$ cat src/rtl/sram_arb_pkg.sv
// sram_arb_pkg: shared types for sram_arbiter (FSM state encoding, default widths, latched phy command)
package sram_arb_pkg;
  localparam int ADDR_W = 18;
  localparam int DATA_W = 16;
  typedef enum logic [1:0] {IDLE, BUSY, RESP} state_t;
  typedef struct packed {
    logic              we;
    logic [ADDR_W-1:0] addr;
    logic [DATA_W-1:0] wdata;
    logic [1:0]        be;
  } mem_cmd_t;
endpackage

$ cat src/rtl/rr_pick2.sv
// rr_pick2: 2-way picker; req[1:0], last_grant, fixed_prio in -> grant_valid, grant_id out
module rr_pick2 (
  input  logic [1:0] req,
  input  logic       last_grant,
  input  logic       fixed_prio,
  output logic       grant_valid,
  output logic       grant_id
);
  assign grant_valid = |req;
  assign grant_id = &req ? !fixed_prio && !last_grant : req[1];
endmodule

$ cat src/rtl/sram_arbiter.sv
// sram_arbiter: two-port req/ack arbiter onto one async SRAM phy; r0_*/r1_* requesters, mem_* phy side, busy/owner status
module sram_arbiter #(
  parameter int ADDR_W     = sram_arb_pkg::ADDR_W,
  parameter int DATA_W     = sram_arb_pkg::DATA_W,
  parameter int FIXED_PRIO = 0,
  parameter int TIMEOUT    = 255
) (
  input  logic              clk,
  input  logic              rst,
  input  logic              r0_req,
  input  logic              r0_we,
  input  logic [ADDR_W-1:0] r0_addr,
  input  logic [DATA_W-1:0] r0_wdata,
  input  logic [1:0]        r0_be,
  output logic              r0_ack,
  output logic [DATA_W-1:0] r0_rdata,
  output logic              r0_err,
  input  logic              r1_req,
  input  logic              r1_we,
  input  logic [ADDR_W-1:0] r1_addr,
  input  logic [DATA_W-1:0] r1_wdata,
  input  logic [1:0]        r1_be,
  output logic              r1_ack,
  output logic [DATA_W-1:0] r1_rdata,
  output logic              r1_err,
  output logic              mem_req,
  output logic              mem_we,
  output logic [ADDR_W-1:0] mem_addr,
  output logic [DATA_W-1:0] mem_wdata,
  output logic [1:0]        mem_be,
  input  logic              mem_ack,
  input  logic [DATA_W-1:0] mem_rdata,
  output logic              busy,
  output logic              owner
);
  import sram_arb_pkg::*;
  localparam int CW = TIMEOUT > 255 ? $clog2(TIMEOUT + 1) : 8;
  state_t state, state_nxt;
  mem_cmd_t cmd;
  logic [CW-1:0] cnt;
  logic [DATA_W-1:0] rdata;
  logic err, last_grant, grant_valid, grant_id, expired;
  rr_pick2 u_pick (
    .req(        {r1_req, r0_req}),
    .last_grant( last_grant),
    .fixed_prio( FIXED_PRIO != 0),
    .grant_valid(grant_valid),
    .grant_id(   grant_id)
  );
  // cnt counts completed BUSY cycles, so expiry leaves exactly TIMEOUT cycles of mem_req
  assign expired = TIMEOUT != 0 && cnt + 1'b1 == CW'(TIMEOUT);
  assign mem_we = cmd.we;
  assign mem_addr = cmd.addr;
  assign mem_wdata = cmd.wdata;
  assign mem_be = cmd.be;
  always_comb begin
    state_nxt = state == IDLE ? (grant_valid ? BUSY : IDLE) :
                state == BUSY ? (mem_ack || expired ? RESP : BUSY) : IDLE;
    mem_req = state == BUSY;
    busy = state != IDLE;
    r0_ack = state == RESP && !owner;
    r1_ack = state == RESP && owner;
    r0_rdata = r0_ack ? rdata : '0;
    r1_rdata = r1_ack ? rdata : '0;
    r0_err = r0_ack && err;
    r1_err = r1_ack && err;
  end
  always_ff @(posedge clk) begin
    if (rst) begin
      state <= IDLE;
      cmd <= '0;
      owner <= 1'b0;
      last_grant <= 1'b1;
      cnt <= '0;
      rdata <= '0;
      err <= 1'b0;
    end else begin
      state <= state_nxt;
      if (state == IDLE && grant_valid) begin
        cmd <= grant_id ? mem_cmd_t'{r1_we, r1_addr, r1_wdata, r1_be}
                        : mem_cmd_t'{r0_we, r0_addr, r0_wdata, r0_be};
        owner <= grant_id;
        last_grant <= grant_id;
        cnt <= '0;
      end
      // rdata/err only reach the ports in RESP, so refreshing them every BUSY cycle is harmless
      if (state == BUSY) begin
        cnt <= cnt + 1'b1;
        rdata <= mem_ack && !cmd.we ? mem_rdata : '0;
        err <= !mem_ack;
      end
    end
  end
endmodule

$ cat config.mk
export PLATFORM = asap7
export DESIGN_NAME = sram_arbiter
export DESIGN_NICKNAME = d
export VERILOG_FILES = /design/src/rtl/sram_arb_pkg.sv /design/src/rtl/rr_pick2.sv /design/src/rtl/sram_arbiter.sv
export SDC_FILE = /design/constraint.sdc
export NUM_CORES = 1
export LEC_CHECK = 0
export BUFFER_PORTS_ARGS = -buffer_cell BUFx4_ASAP7_75t_R
export CAP_MARGIN = 20
export CORE_ASPECT_RATIO = 0.5
export CORE_MARGIN = 0.5
export CORE_UTILIZATION = 54
export CORNER = TC
export DETAILED_ROUTE_END_ITERATION = 8
export GPL_TIMING_DRIVEN = 0
export PLACE_DENSITY_LB_ADDON = 0.12
export SKIP_LAST_GASP = 1
export SLEW_MARGIN = 20
export SYNTH_ARGS = -nofsm -noshare
export SYNTH_HDL_FRONTEND = slang
export SYNTH_SLANG_ARGS = --single-unit
$ cat constraint.sdc
# times in ps, capacitances in fF
create_clock -name clk -period 350 [get_ports clk]
set_input_delay 70 -clock clk [delete_from_list [all_inputs] [get_ports clk]]
set_output_delay 70 -clock clk [all_outputs]
set_load 3 [all_outputs]
# --- Yosys cells after proc, flatten, opt, wreduce, memory -nomap -nowiden ---
# Index checks and enable logic that the tools add are counted.
classes:
  addsub: 1
  eq_ne: 3
  mux: 11
  reduce_logical: 16
ops:
  columns: ["op", "n"]
  rows:
  - ["$mux 16", 3]
  - ["$mux 37", 1]
  - ["$mux 8", 2]
  - ["$add 8x1->8 const B", 1]
  - ["$eq 8x8->1 const B", 1]
  - ["$logic_and 1x1->1", 6]
  - ["$mux 2", 3]
  - ["$logic_not 1->1", 4]
  - ["$reduce_bool 2->1", 2]
  - ["$eq 2x1->1 const B", 1]
  - ["$eq 2x2->1 const B", 1]
  - ["$logic_not 2->1", 1]
  - ["$mux 1", 2]
  - ["$reduce_and 2->1", 1]
  - ["$reduce_or 2->1", 1]
  - ["$logic_or 1x1->1", 1]
totals:
  reg_bits: 66
  input_bits: 95
  output_inout_bits: 76
  elab_cells: 41

# --- Depth between registers and ports, before layout ---
# Gate-level depths: netlist (run 1).
logic_depth:
  word_depth: 6
  depth_mapped: 6
  mapped_depth_nobuf: 5

# --- Cells and area by module ---
# From an unflattened synthesis (run 1), not the netlist that was laid out.
hier_totals:
  cells_unflattened: 437
  area_unflattened_um2: 53.071
by_module_without_submodules:
  columns: ["mod", "instances", "cells_per_inst", "area_per_inst_um2", "seq_area_each_um2"]
  rows:
  - ["sram_arbiter", 1, 434, 52.721, 19.246]
  - ["rr_pick2", 1, 3, 0.350, 0.000]

# --- Worst setup path before layout (run 1) ---
# OpenSTA, ideal clock, no wires.
synth_path:
  path_kind: "reg2out"
  from: "register state[0]"
  to: "output port r0_ack"
  t_arrival_ps: 216.7
  required_ps: 280.0
  slack_ps: 63.3
  path_stages_with_launch: 6
  n_path_buf: 2
  path_cell_list: "DFFHQNx1 INVx2 OR3x1 BUFx3 BUFx2 INVx1"
synth_between:
  elab_chain_len: 2
synth_rtl:
  columns: ["element", "line_no", "source"]
  rows:
  - ["start, declared", "sram_arbiter.sv:38", "state_t state, state_nxt;"]
  - ["start signal, assigned", "sram_arbiter.sv:78", "state <= state_nxt;"]
  - ["$eq 2x2->1", "sram_arbiter.sv:61", "r0_ack = state == RESP && !owner;"]
  - ["$logic_and 1x1->1", "sram_arbiter.sv:61", null]
  - ["end, declared", "sram_arbiter.sv:15", "output logic r0_ack,"]
# No other way between the ends.

# --- Worst setup path in the final report (run 1) ---
layout_path:
  from: "register state[1]"
  to: "output port r0_rdata[6]"
layout_between:
  elab_chain_len: 3
layout_rtl:
  columns: ["element", "line_no", "source"]
  rows:
  - ["$eq 2x2->1", "sram_arbiter.sv:61", null]
  - ["$logic_and 1x1->1", "sram_arbiter.sv:61", null]
  - ["$mux 16", "sram_arbiter.sv:63", "r0_rdata = r0_ack ? rdata : '0;"]
  - ["end, declared", "sram_arbiter.sv:16", "output logic [DATA_W-1:0] r0_rdata,"]
# No other way between the ends.

==> flow_summary.html, run 1 <==
<table>
<tr><th>Metric</th><th>Value</th></tr>
<tr><th colspan="2">Cells and area</th></tr>
<tr><td>Area taken by multi-input logic gates</td><td>27.13 sq um</td></tr>
<tr><td>Register cell area after layout</td><td>19.25 sq um</td></tr>
<tr><td>Area growth, synth to finish</td><td>42.08%</td></tr>
<tr><td>Final-stage net count</td><td>724</td></tr>
<tr><td>Finished Layout Cells</td><td>684</td></tr>
<tr><td>Count of fill cells added during filler insertion</td><td>469</td></tr>
<tr><td>Fraction of final layout cells sized beyond drive strength 1</td><td>58.99%</td></tr>
<tr><td>Antenna Cells</td><td>0</td></tr>
<tr><td>Post-route cell area</td><td>74.33 sq um</td></tr>
<tr><td>Final design utilization</td><td>79.35%</td></tr>
<tr><th colspan="2">Yosys</th></tr>
<tr><td>Dominant cell by count in the synthesized netlist</td><td>OA211x2_ASAP7_75t_R</td></tr>
<tr><td>Top cell type's share of synthesized area</td><td>36.79%</td></tr>
<tr><td>Register area share after synthesis</td><td>36.79%</td></tr>
<tr><td>Per-instance average area after synthesis</td><td>0.1192 sq um</td></tr>
<tr><td>Most area-hungry cell type in the Yosys netlist</td><td>DFFHQNx1_ASAP7_75t_R</td></tr>
<tr><td>Post-synthesis cell count</td><td>439</td></tr>
<tr><td>Async S/R FF share, synth</td><td>0%</td></tr>
<tr><td>Post-synthesis xor/xnor area fraction</td><td>0%</td></tr>
<tr><td>Post-synthesis compound-gate area fraction</td><td>32.11%</td></tr>
<tr><td>Number of library cell types mapped by synthesis</td><td>24</td></tr>
<tr><td>Synthesized-area fraction occupied by and/or/nand/nor cells</td><td>19.76%</td></tr>
<tr><td>Leading cell types by total area after synthesis</td><td>DFFHQNx1_ASAP7_75t_R, OA211x2_ASAP7_75t_R, AO21x1_ASAP7_75t_R</td></tr>
<tr><td>Top cells by count, synth</td><td>OA211x2_ASAP7_75t_R, INVx1_ASAP7_75t_R, DFFHQNx1_ASAP7_75t_R</td></tr>
<tr><td>Adder and majority cell fraction of the synthesized area</td><td>0%</td></tr>
<tr><td>FF+latch count, synth</td><td>66</td></tr>
<tr><td>Dominant combinational cell family by area after synthesis</td><td>compound AO/OA/AOI/OAI gates</td></tr>
<tr><td>Post-synthesis instance area</td><td>52.31 sq um</td></tr>
<tr><td>YS warnings</td><td>1</td></tr>
<tr><td>Synthesized Nets</td><td>534</td></tr>
<tr><td>Synth Flop Type</td><td>DFFHQNx1_ASAP7_75t_R</td></tr>
<tr><th colspan="2">Placement</th></tr>
<tr><td>Post-placement cell area</td><td>71.02 sq um</td></tr>
<tr><td>Count of buffers inserted at the top-level ports</td><td>169</td></tr>
<tr><td>Placed cell count</td><td>658</td></tr>
<tr><td>Routability cong.</td><td>0.5451</td></tr>
<tr><td>Estimated wirelength of the detail-placed design</td><td>903.4 microns</td></tr>
<tr><th colspan="2">Setup path</th></tr>
<tr><td>Endpoint class of the critical path</td><td>primary output</td></tr>
<tr><td>Crit Path Max Fanout</td><td>10</td></tr>
<tr><td>Crit path kind</td><td>reg2out</td></tr>
<tr><td>Cell type with the highest occurrence count on the critical path</td><td>BUFx6f_ASAP7_75t_R</td></tr>
<tr><td>Master of the slowest instance on the critical path</td><td>DFFHQNx1_ASAP7_75t_R</td></tr>
<tr><td>Cell chain of the critical path</td><td>BUFx6f, OR3x1, BUFx6f, BUFx4f, NOR2x1, BUFx4</td></tr>
<tr><td>Required time of the worst setup path</td><td>280 ps</td></tr>
<tr><td>Arrival time at the worst endpoint</td><td>270 ps</td></tr>
<tr><td>Maximum cell stage delay along the critical path</td><td>60 ps</td></tr>
<tr><td>Category of the worst setup path launch point</td><td>flip-flop</td></tr>
<tr><th colspan="2">Global route</th></tr>
<tr><td>Vias in the first global route</td><td>4407</td></tr>
<tr><td>Pin count of the biggest net entering global routing</td><td>13</td></tr>
<tr><td>Residual overflow from global routing</td><td>0</td></tr>
<tr><td>First-pass GRT wire length</td><td>1920 microns</td></tr>
<tr><td>Overall routing resource usage</td><td>12.71%</td></tr>
<tr><th colspan="2">Pwr</th></tr>
<tr><td>Sequential fraction of design power</td><td>40.3%</td></tr>
<tr><td>Total internal power</td><td>0.4657 mW</td></tr>
<tr><td>Sw power</td><td>0.1892 mW</td></tr>
<tr><td>Clock group share of total power</td><td>26.6%</td></tr>
<tr><td>Pwr dens</td><td>8812 nW/um^2</td></tr>
<tr><td>Switch share</td><td>28.88%</td></tr>
<tr><td>Leak Pwr</td><td>75.78 nW</td></tr>
<tr><td>Combinational share of power</td><td>33.2%</td></tr>
<tr><td>Largest vdd supply drop</td><td>3261 uV</td></tr>
<tr><th colspan="2">STA</th></tr>
<tr><td>Number of pins exceeding their max-slew limit in the final report</td><td>0</td></tr>
<tr><td>Share of the cycle needed by the critical path after routing</td><td>97.09%</td></tr>
<tr><td>Worst Tran Pin Value</td><td>73.75 ps</td></tr>
<tr><td>Rel. slew slack</td><td>76.95%</td></tr>
<tr><td>Final count of hold timing violations</td><td>0</td></tr>
<tr><td>Fin Clk Skew</td><td>3.542 ps</td></tr>
<tr><td>Maximum operating frequency</td><td>2943 MHz</td></tr>
<tr><td>Unrepaired setup endpoints after global routing</td><td>false</td></tr>
<tr><td>Final setup violation count</td><td>0</td></tr>
<tr><td>Fin crit period</td><td>339.8 ps</td></tr>
<tr><td>Final TNS setup</td><td>0 ps</td></tr>
<tr><th colspan="2">Routing</th></tr>
<tr><td>Drt first-iter violations</td><td>71</td></tr>
<tr><td>Post-route DRC</td><td>0</td></tr>
<tr><td>Final wirelength</td><td>1197 microns</td></tr>
<tr><td>Overall via count from detail_route</td><td>4620</td></tr>
<tr><td>M2 routed wirelength after detailed routing</td><td>457 microns</td></tr>
<tr><td>Drt first pass iters</td><td>5</td></tr>
<tr><td>Vias per std cell</td><td>6.754</td></tr>
<tr><td>Top routing layer in use</td><td>M5</td></tr>
<tr><td>Average wire length per cell after detail routing</td><td>1.750 microns</td></tr>
<tr><td>M3 wire len</td><td>529 microns</td></tr>
<tr><td>Residual antenna-violating net count after detailed routing</td><td>0</td></tr>
<tr><td>DR WL M4</td><td>153 microns</td></tr>
<tr><th colspan="2">Floorplanning</th></tr>
<tr><td>Die Width</td><td>14.92 microns</td></tr>
<tr><td>Core footprint</td><td>93.68 sq um</td></tr>
<tr><td>Die Height</td><td>7.960 microns</td></tr>
<tr><td>Total I/O pin count</td><td>171</td></tr>
<tr><td>Initial standard-cell utilization of the core</td><td>55.84%</td></tr>
<tr><td>Row count</td><td>25</td></tr>
<tr><td>Die outline area</td><td>118.8 sq um</td></tr>
<tr><th colspan="2">Clock network</th></tr>
<tr><td>TritonCTS clock tree</td><td>done</td></tr>
<tr><td>Clock buffer count from CTS</td><td>9</td></tr>
<tr><td>Count of H-tree levels built during CTS</td><td>3</td></tr>
<tr><td>CTS sink count</td><td>66</td></tr>
<tr><td>Worst skew pair latency</td><td>62 ps</td></tr>
<tr><td>Clock edge transition at the registers on the reported setup and hold paths</td><td>23 ps</td></tr>
<tr><td>Buffer levels on the longest clock path</td><td>2</td></tr>
<tr><td>Cell at the root of the clock tree</td><td>BUFx4_ASAP7_75t_R</td></tr>
<tr><th colspan="2">Run</th></tr>
<tr><td>Maximum Capacitance Violations</td><td>0</td></tr>
<tr><th colspan="2">Hold path</th></tr>
<tr><td>Hold Crit Class</td><td>in2reg</td></tr>
<tr><th colspan="2">Status</th></tr>
<tr><td>Result of the run</td><td>finished, final reports clean</td></tr>
</table>
[timing repair]
action                                  in CTS  in global routing
gates cloned                                 1                  0
setup buffers                                3                  6
resized for setup                           12                  3
endpoints found under the setup margin      28                 20
hold buffers                                 0                  0
[per-stage QoR]
stage / worst slack (ps) / power [mW] / hold WS [ps]
after floorplan: 63.30 / 0.4124 / 63.65
after global placement: 26.89 / 0.4845 / 69.28
after detailed placement: 25.09 / 0.4860 / 66.93
after CTS: 0.5306 / 0.6556 / 30.66
after global routing: 1.360 / 0.6728 / 29.77
final: 10.19 / 0.6550 / 33.60
[layout make-up]
cell class	instances	share of cell area, %
multi-input combinational	266	36.50
inverter	69	4.100
buffer	38	4.492
sequential	66	25.89
timing repair buffer	179	24.50
tap	50	1.962
clock inverter	4	0.4904
clock buffer	12	2.060
[metal layers]
layer / up-vias / GRT usage [%]
M4: 89 / 6.207
M3: 356 / 24.27
M6: 0 / 0
M2: 2302 / 27.46
M5: 0 / 3.875
M7: - / 0
M1: 1873 / -
[final timing paths]
check	startpoint	endpoint	slack, ps	depth (start not counted)
worst min register to register	cnt[7]	state[0]	66	2
worst min-delay path	rst	cnt[7]	34	2
worst max-delay path	state[1]	r0_rdata[6]	10	6
worst max register to register	state[0]	mem_wdata[13]	92	6
[placed cells by master (no fill, tap or decap), types with 3 or more instances in the layout]
master	Yosys	final
BUFx4_ASAP7_75t_R	0	178
OA211x2_ASAP7_75t_R	79	79
INVx1_ASAP7_75t_R	68	68
DFFHQNx1_ASAP7_75t_R	66	66
AO21x1_ASAP7_75t_R	41	41
OR2x2_ASAP7_75t_R	40	40
NOR2x1_ASAP7_75t_R	35	35
BUFx2_ASAP7_75t_R	29	27
AND2x2_ASAP7_75t_R	19	19
AO22x1_ASAP7_75t_R	16	16
BUFx3_ASAP7_75t_R	9	14
OR4x1_ASAP7_75t_R	6	6
AOI21x1_ASAP7_75t_R	6	6
BUFx6f_ASAP7_75t_R	0	5
OR3x1_ASAP7_75t_R	5	5
OAI21x1_ASAP7_75t_R	5	5
INVx3_ASAP7_75t_R	0	3
NAND3x1_ASAP7_75t_R	3	3
BUFx10_ASAP7_75t_R	0	3
[registers in the layout, indices dropped and copies added (netlist names)]
register and cells:
mem_we 1, mem_addr 18, owner 1, state 2, err 1, mem_wdata 16
cnt 8, rdata 16, mem_be 2, last_grant 1
[worst max-delay path, delay by kind of cell, from the launching register on]
family | cells | cell delay, ps
buffers and inverters | 4 | 103
flip-flops | 1 | 60
AND/OR/NAND/NOR | 2 | 42
[power groups by stage]
stage                     Sequential [mW]  Combinational, mW  Clock [mW]
after floorplan                     0.272              0.141           0
after global placement              0.273              0.211           0
after detailed placement            0.273              0.213           0
after CTS                           0.264              0.217       0.175
after global routing                0.265              0.226       0.182
final                               0.264              0.217       0.174
[kinds of logic after synthesis]
kind of cell	count (synthesis)
compound gates	152
buf+inv	107
simple gates	114
flops	66
Note: power is estimated with default switching activity, not from simulation.
==> run 2, diff against run 1 <==
SETUP_SLACK_MARGIN = 20.0   (was unset)
==> flow_summary.html, run 2 (synthesis results as in run 1) <==
<table>
<tr><th>Metric</th><th>Value</th></tr>
<tr><th colspan="2">Routing</th></tr>
<tr><td>Final wirelength</td><td>1291 microns</td></tr>
<tr><td>Vias per std cell</td><td>6.978</td></tr>
<tr><td>Post-route DRC</td><td>0</td></tr>
<tr><td>Drt first pass iters</td><td>4</td></tr>
<tr><td>Average wire length per cell after detail routing</td><td>1.885 microns</td></tr>
<tr><td>Drt first-iter violations</td><td>99</td></tr>
<tr><td>Overall via count from detail_route</td><td>4780</td></tr>
<tr><td>Residual antenna-violating net count after detailed routing</td><td>0</td></tr>
<tr><th colspan="2">Floorplanning</th></tr>
<tr><td>Total I/O pin count</td><td>171</td></tr>
<tr><td>Initial standard-cell utilization of the core</td><td>55.84%</td></tr>
<tr><td>Core footprint</td><td>93.68 sq um</td></tr>
<tr><td>Die Height</td><td>7.960 microns</td></tr>
<tr><td>Row count</td><td>25</td></tr>
<tr><td>Die Width</td><td>14.92 microns</td></tr>
<tr><td>Die outline area</td><td>118.8 sq um</td></tr>
<tr><th colspan="2">Clock network</th></tr>
<tr><td>Clock buffer count from CTS</td><td>9</td></tr>
<tr><td>Count of H-tree levels built during CTS</td><td>3</td></tr>
<tr><td>Buffer levels on the longest clock path</td><td>2</td></tr>
<tr><td>Clock edge transition at the registers on the reported setup and hold paths</td><td>23 ps</td></tr>
<tr><td>Worst skew pair latency</td><td>62 ps</td></tr>
<tr><td>CTS sink count</td><td>66</td></tr>
<tr><td>Cell at the root of the clock tree</td><td>BUFx4_ASAP7_75t_R</td></tr>
<tr><td>TritonCTS clock tree</td><td>done</td></tr>
<tr><th colspan="2">STA</th></tr>
<tr><td>Final count of hold timing violations</td><td>0</td></tr>
<tr><td>Fin crit period</td><td>327.2 ps</td></tr>
<tr><td>Worst Tran Pin Value</td><td>73.77 ps</td></tr>
<tr><td>Unrepaired setup endpoints after global routing</td><td>true</td></tr>
<tr><td>Fin Clk Skew</td><td>3.707 ps</td></tr>
<tr><td>Final setup violation count</td><td>0</td></tr>
<tr><td>Post-Route Hold Slack</td><td>33.78 ps</td></tr>
<tr><td>Final TNS setup</td><td>0 ps</td></tr>
<tr><td>Post-route worst setup slack</td><td>22.83 ps</td></tr>
<tr><td>Maximum operating frequency</td><td>3056 MHz</td></tr>
<tr><td>Number of pins exceeding their max-slew limit in the final report</td><td>0</td></tr>
<tr><td>Rel. slew slack</td><td>76.95%</td></tr>
<tr><td>Share of the cycle needed by the critical path after routing</td><td>93.48%</td></tr>
<tr><th colspan="2">Cells and area</th></tr>
<tr><td>Fraction of final layout cells sized beyond drive strength 1</td><td>61.42%</td></tr>
<tr><td>Finished Layout Cells</td><td>685</td></tr>
<tr><td>Area growth, synth to finish</td><td>47.85%</td></tr>
<tr><td>Final-stage net count</td><td>725</td></tr>
<tr><td>Commonest cells after routing, fill and taps aside</td><td>BUFx4_ASAP7_75t_R, OA211x2_ASAP7_75t_R, INVx1_ASAP7_75t_R, DFFHQNx1_ASAP7_75t_R, AO21x1_ASAP7_75t_R</td></tr>
<tr><td>Flip-flop count of the largest register after layout</td><td>18</td></tr>
<tr><td>Antenna Cells</td><td>0</td></tr>
<tr><td>Commonest non-fill, non-tap cell in the layout</td><td>BUFx4_ASAP7_75t_R</td></tr>
<tr><th colspan="2">Global route</th></tr>
<tr><td>Grt peak-use layer</td><td>M2</td></tr>
<tr><td>GR Util M4</td><td>6.470%</td></tr>
<tr><td>Residual overflow from global routing</td><td>0</td></tr>
<tr><td>GR Layer Usage M2</td><td>27.71%</td></tr>
<tr><td>Overall routing resource usage</td><td>12.94%</td></tr>
<tr><td>Pin count of the biggest net entering global routing</td><td>13</td></tr>
<tr><td>M3 Use GR</td><td>24.86%</td></tr>
<tr><td>First-pass GRT wire length</td><td>1953 microns</td></tr>
<tr><td>Vias in the first global route</td><td>4468</td></tr>
<tr><th colspan="2">Setup path</th></tr>
<tr><td>Category of the worst setup path launch point</td><td>flip-flop</td></tr>
<tr><td>Required time of the worst setup path</td><td>280 ps</td></tr>
<tr><td>Crit path kind</td><td>reg2out</td></tr>
<tr><td>Endpoint class of the critical path</td><td>primary output</td></tr>
<tr><td>Crit Path Max Fanout</td><td>5</td></tr>
<tr><td>Arrival time at the worst endpoint</td><td>257 ps</td></tr>
<tr><th colspan="2">Placement</th></tr>
<tr><td>Estimated wirelength of the detail-placed design</td><td>903.4 microns</td></tr>
<tr><td>Pre-CTS worst setup slack</td><td>25.09 ps</td></tr>
<tr><td>Count of buffers inserted at the top-level ports</td><td>169</td></tr>
<tr><td>Routability cong.</td><td>0.5451</td></tr>
<tr><td>Placed cell count</td><td>658</td></tr>
<tr><th colspan="2">Pwr</th></tr>
<tr><td>Pwr dens</td><td>8538 nW/um^2</td></tr>
<tr><td>Largest vdd supply drop</td><td>3292 uV</td></tr>
<tr><td>Leak Pwr</td><td>84.28 nW</td></tr>
<tr><th colspan="2">Status</th></tr>
<tr><td>Result of the run</td><td>finished, final reports clean</td></tr>
<tr><th colspan="2">Run</th></tr>
<tr><td>Maximum Capacitance Violations</td><td>0</td></tr>
<tr><th colspan="2">Hold path</th></tr>
<tr><td>Hold Crit Class</td><td>in2reg</td></tr>
</table>
## run 2: through the flow
| step | total power [mW] | cell area, sq um | util [%] |
|---|---|---|---|
| global route | 0.6772 | 77.35 | 82.57 |
| detailed placement | 0.4860 | 71.02 | 75.81 |
| CTS | 0.6573 | 74.55 | 79.58 |
| finish | 0.6604 | 77.35 | 82.57 |
| global placement | 0.4845 | 71.02 | 75.81 |
| floorplan | 0.4124 | 52.31 | - |
## run 2: area by class of cell
type,count,area [sq um]
clock inverters,4,0.3645
multi-input cells,266,27.95
well taps,50,1.458
repair buffers,180,20.28
flip-flops and latches,66,19.25
fillers,404,16.33
plain buffers,38,3.455
inverters,69,3.062
clock buffers,12,1.531
## run 2: final timing paths
kind	start	end	slack [ps]	depth (start not counted)
worst max register to register	state[0]	mem_wdata[13]	92	6
worst min-delay path	rst	cnt[7]	34	2
worst min register to register	cnt[7]	state[0]	66	2
worst max-delay path	state[1]	r1_rdata[12]	23	6
## run 2: layer usage
layer / up-vias / routed length [microns] / share of wire (%)
M3: 374 / 594 / 46
M4: 93 / 150 / 12
M5: 0 / 58 / 4.5
M6: 0 / 0 / 0
M2: 2438 / 488 / 38
M7: - / 0 / 0
M1: 1875 / - / -
## run 2: critical path, stage by stage, from the launching register on
cell	delay [ps]
DFFHQNx1_ASAP7_75t_R	59
BUFx6f_ASAP7_75t_R	24
OR3x1_ASAP7_75t_R	31
BUFx6f_ASAP7_75t_R	23
BUFx12f_ASAP7_75t_R	20
NOR2x1_ASAP7_75t_R	13
BUFx6f_ASAP7_75t_R	21
## run 2: repair_timing
action | 4_1_cts | 5_1_grt
pin swaps | 0 | 2
endpoints found under the setup margin | 37 | 37
setup buffers | 9 | 0
hold endpoints to repair | 0 | 0
gates cloned | 1 | 1
gates resized for setup | 17 | 88
hold buffers | 0 | 0
## run 2: report_power, final
group / internal [mW] / switching [mW] / total (mW)
sequential: 0.253 / 0.0112 / 0.265
clock: 0.0879 / 0.0865 / 0.174
combinational: 0.126 / 0.0949 / 0.221
total: 0.468 / 0.193 / 0.660
==> run 3, diff against run 2 <==
CORE_UTILIZATION = 55   (was 54)
CTS_BUF_LIST = BUFx8_ASAP7_75t_R   (was unset)
SYNTH_HIERARCHICAL = 1   (was unset)
SYNTH_MINIMUM_KEEP_SIZE = 0   (was unset)
==> flow_summary.html, run 3 <==
<table>
<tr><th>Metric</th><th>Value</th></tr>
<tr><th colspan="2">Yosys</th></tr>
<tr><td>YS warnings</td><td>33</td></tr>
<tr><td>Top cell type's share of synthesized area</td><td>36.26%</td></tr>
<tr><td>Post-synthesis instance area</td><td>53.07 sq um</td></tr>
<tr><td>Leading cell types by total area after synthesis</td><td>DFFHQNx1_ASAP7_75t_R, AOI211x1_ASAP7_75t_R, OA211x2_ASAP7_75t_R</td></tr>
<tr><td>Dominant cell by count in the synthesized netlist</td><td>INVx1_ASAP7_75t_R</td></tr>
<tr><td>Async S/R FF share, synth</td><td>0%</td></tr>
<tr><td>Register area share after synthesis</td><td>36.26%</td></tr>
<tr><td>Number of library cell types mapped by synthesis</td><td>31</td></tr>
<tr><td>Post-synthesis cell count</td><td>437</td></tr>
<tr><td>Synthesized Nets</td><td>532</td></tr>
<tr><td>Most area-hungry cell type in the Yosys netlist</td><td>DFFHQNx1_ASAP7_75t_R</td></tr>
<tr><td>Top cells by count, synth</td><td>INVx1_ASAP7_75t_R, DFFHQNx1_ASAP7_75t_R, OA211x2_ASAP7_75t_R</td></tr>
<tr><td>Per-instance average area after synthesis</td><td>0.1214 sq um</td></tr>
<tr><td>Synth Flop Type</td><td>DFFHQNx1_ASAP7_75t_R</td></tr>
<tr><td>FF+latch count, synth</td><td>66</td></tr>
<tr><th colspan="2">STA</th></tr>
<tr><td>Post-route worst setup slack</td><td>26.41 ps</td></tr>
<tr><td>Number of pins exceeding their max-slew limit in the final report</td><td>0</td></tr>
<tr><td>Share of the cycle needed by the critical path after routing</td><td>92.45%</td></tr>
<tr><td>Worst Tran Pin Value</td><td>60.25 ps</td></tr>
<tr><td>Final count of hold timing violations</td><td>0</td></tr>
<tr><td>Fin Clk Skew</td><td>2.824 ps</td></tr>
<tr><td>Final TNS setup</td><td>0 ps</td></tr>
<tr><td>Fin crit period</td><td>323.6 ps</td></tr>
<tr><td>Maximum operating frequency</td><td>3090 MHz</td></tr>
<tr><td>Rel. slew slack</td><td>81.17%</td></tr>
<tr><td>Unrepaired setup endpoints after global routing</td><td>false</td></tr>
<tr><td>Final setup violation count</td><td>0</td></tr>
<tr><th colspan="2">Cells and area</th></tr>
<tr><td>Count of fill cells added during filler insertion</td><td>463</td></tr>
<tr><td>Antenna Cells</td><td>0</td></tr>
<tr><td>Finished Layout Cells</td><td>691</td></tr>
<tr><td>Area growth, synth to finish</td><td>43.27%</td></tr>
<tr><td>Register cell area after layout</td><td>19.26 sq um</td></tr>
<tr><td>Final design utilization</td><td>81.48%</td></tr>
<tr><td>Commonest cells after routing, fill and taps aside</td><td>BUFx4_ASAP7_75t_R, INVx1_ASAP7_75t_R, DFFHQNx1_ASAP7_75t_R, OA211x2_ASAP7_75t_R, NAND2x1_ASAP7_75t_R</td></tr>
<tr><td>Fraction of final layout cells sized beyond drive strength 1</td><td>47.43%</td></tr>
<tr><td>Commonest non-fill, non-tap cell in the layout</td><td>BUFx4_ASAP7_75t_R</td></tr>
<tr><td>Flip-flop count of the largest register after layout</td><td>18</td></tr>
<tr><td>Area taken by multi-input logic gates</td><td>26.38 sq um</td></tr>
<tr><td>Post-route cell area</td><td>76.03 sq um</td></tr>
<tr><td>Final-stage net count</td><td>731</td></tr>
<tr><th colspan="2">Pwr</th></tr>
<tr><td>Total internal power</td><td>0.4689 mW</td></tr>
<tr><td>Combinational share of power</td><td>29.8%</td></tr>
<tr><td>Pwr dens</td><td>8607 nW/um^2</td></tr>
<tr><td>Clock group share of total power</td><td>28.6%</td></tr>
<tr><td>Leak Pwr</td><td>73.71 nW</td></tr>
<tr><td>Largest vdd supply drop</td><td>2873 uV</td></tr>
<tr><td>Sw power</td><td>0.1854 mW</td></tr>
<tr><td>Switch share</td><td>28.33%</td></tr>
<tr><td>Sequential fraction of design power</td><td>41.6%</td></tr>
<tr><th colspan="2">Routing</th></tr>
<tr><td>Drt first pass iters</td><td>4</td></tr>
<tr><td>M3 wire len</td><td>505 microns</td></tr>
<tr><td>Average wire length per cell after detail routing</td><td>1.603 microns</td></tr>
<tr><td>DR WL M4</td><td>125 microns</td></tr>
<tr><td>Top routing layer in use</td><td>M5</td></tr>
<tr><td>Drt first-iter violations</td><td>18</td></tr>
<tr><td>Post-route DRC</td><td>0</td></tr>
<tr><td>M2 routed wirelength after detailed routing</td><td>416 microns</td></tr>
<tr><td>Overall via count from detail_route</td><td>4342</td></tr>
<tr><td>Final wirelength</td><td>1108 microns</td></tr>
<tr><td>Residual antenna-violating net count after detailed routing</td><td>0</td></tr>
<tr><td>Vias per std cell</td><td>6.284</td></tr>
<tr><th colspan="2">Run</th></tr>
<tr><td>Maximum Capacitance Violations</td><td>0</td></tr>
<tr><th colspan="2">Setup path</th></tr>
<tr><td>Arrival time at the worst endpoint</td><td>254 ps</td></tr>
<tr><td>Required time of the worst setup path</td><td>280 ps</td></tr>
<tr><td>Slack of the worst reg-to-reg path</td><td>97 ps</td></tr>
<tr><td>Crit Path Max Fanout</td><td>10</td></tr>
<tr><td>Category of the worst setup path launch point</td><td>flip-flop</td></tr>
<tr><td>Endpoint class of the critical path</td><td>primary output</td></tr>
<tr><td>Crit path kind</td><td>reg2out</td></tr>
<tr><th colspan="2">Placement</th></tr>
<tr><td>Estimated wirelength of the detail-placed design</td><td>853.2 microns</td></tr>
<tr><td>Routability cong.</td><td>0.5649</td></tr>
<tr><td>Placed cell count</td><td>657</td></tr>
<tr><td>Post-placement cell area</td><td>71.88 sq um</td></tr>
<tr><td>Count of buffers inserted at the top-level ports</td><td>170</td></tr>
<tr><td>Pre-CTS worst setup slack</td><td>41.79 ps</td></tr>
<tr><th colspan="2">Clock network</th></tr>
<tr><td>Clock edge transition at the registers on the reported setup and hold paths</td><td>15 ps</td></tr>
<tr><td>Worst skew pair latency</td><td>53 ps</td></tr>
<tr><td>Buffer levels on the longest clock path</td><td>2</td></tr>
<tr><td>Hold_buf cts</td><td>0</td></tr>
<tr><td>TritonCTS clock tree</td><td>done</td></tr>
<tr><td>Cell at the root of the clock tree</td><td>BUFx8_ASAP7_75t_R</td></tr>
<tr><td>Clock buffer count from CTS</td><td>9</td></tr>
<tr><td>Count of H-tree levels built during CTS</td><td>3</td></tr>
<tr><td>CTS sink count</td><td>66</td></tr>
<tr><th colspan="2">Floorplanning</th></tr>
<tr><td>Row count</td><td>25</td></tr>
<tr><td>Die Width</td><td>14.89 microns</td></tr>
<tr><td>Die outline area</td><td>118.3 sq um</td></tr>
<tr><td>Initial standard-cell utilization of the core</td><td>56.87%</td></tr>
<tr><td>Die Height</td><td>7.946 microns</td></tr>
<tr><td>Total I/O pin count</td><td>171</td></tr>
<tr><td>Core footprint</td><td>93.31 sq um</td></tr>
<tr><th colspan="2">Global route</th></tr>
<tr><td>Overall routing resource usage</td><td>11.97%</td></tr>
<tr><td>Vias in the first global route</td><td>4340</td></tr>
<tr><td>Pin count of the biggest net entering global routing</td><td>11</td></tr>
<tr><td>First-pass GRT wire length</td><td>1801 microns</td></tr>
<tr><td>Residual overflow from global routing</td><td>0</td></tr>
<tr><th colspan="2">Status</th></tr>
<tr><td>Result of the run</td><td>finished, final reports clean</td></tr>
<tr><th colspan="2">Hold path</th></tr>
<tr><td>Hold Crit Class</td><td>in2reg</td></tr>
</table>
[run 3: cell count changes after synthesis, moves of 5 or more]
cell / before / now
NAND2x1_ASAP7_75t_R: 2 / 40
BUFx2_ASAP7_75t_R: 29 / 19
AO21x1_ASAP7_75t_R: 41 / 5
AOI211x1_ASAP7_75t_R: 0 / 37
OR4x1_ASAP7_75t_R: 6 / 1
OA211x2_ASAP7_75t_R: 79 / 41
OR3x1_ASAP7_75t_R: 5 / 10
INVx1_ASAP7_75t_R: 68 / 103
OR2x2_ASAP7_75t_R: 40 / 3
[run 3: power groups by stage]
stage          Clock (mW)  Combinational (mW)  Sequential (mW)
2_1_floorplan           0               0.117            0.277
3_3_place_gp            0               0.187            0.279
3_5_place_dp            0               0.188            0.279
4_1_cts             0.190               0.192            0.272
5_1_grt             0.197               0.203            0.273
6_report            0.187               0.195            0.272
[run 3: per-layer routing]
layer / vias up / track usage (%)
M1: 1814 / -
M2: 2152 / 23.42
M3: 268 / 23.31
M4: 108 / 7.422
M5: 0 / 4.160
M6: 0 / 0
M7: - / 0
[run 3: final cells by class]
type                            count  share of cell area [%]
Inverter                          105                   6.117
Clock buffer                       11                   2.531
Tap cell                           50                   1.918
Tie cell                            1                 0.05753
Multi-Input combinational cell    234                   34.69
Sequential cell                    66                   25.33
Clock inverter                      5                  0.3452
Buffer                             31                   3.969
Timing Repair Buffer              188                   25.04
[run 3: kinds of logic after synthesis]
logic type | Yosys count | synth area share [%]
AO/OA/AOI/OAI | 115 | 29.51
buffers and inverters | 136 | 13.96
flip-flops | 66 | 36.26
other | 1 | 0.08242
AND/OR/NAND/NOR | 119 | 20.19
[run 3: final timing paths]
kind                 from      endpoint  cells past startpoint
max              state[0]   r0_rdata[8]                      6
min               mem_ack      state[0]                      3
max reg2reg    last_grant  mem_addr[12]                      8
min reg2reg  mem_wdata[6]  mem_wdata[6]                      1
[run 3: worst max-delay path, stage by stage, from the launching register on]
cell and delay, ps:
DFFHQNx2_ASAP7_75t_R 65, INVx4_ASAP7_75t_R 15, OR3x1_ASAP7_75t_R 32, BUFx6f_ASAP7_75t_R 23, BUFx6f_ASAP7_75t_R 22, NOR2x1_ASAP7_75t_R 11, BUFx4_ASAP7_75t_R 28
[run 3: per-stage QoR]
step | hold WS [ps] | total power, mW
after global placement | 57.99 | 0.4661
final | 50.71 | 0.6544
after global routing | 47.53 | 0.6734
after CTS | 49.38 | 0.6539
after detailed placement | 57.83 | 0.4672
after floorplan | 56.38 | 0.3938
[run 3: timing repair]
action	in CTS	in global routing
endpoints found under the setup margin	36	20
setup buffers	4	13
gates cloned	1	0
gates resized for setup	9	1
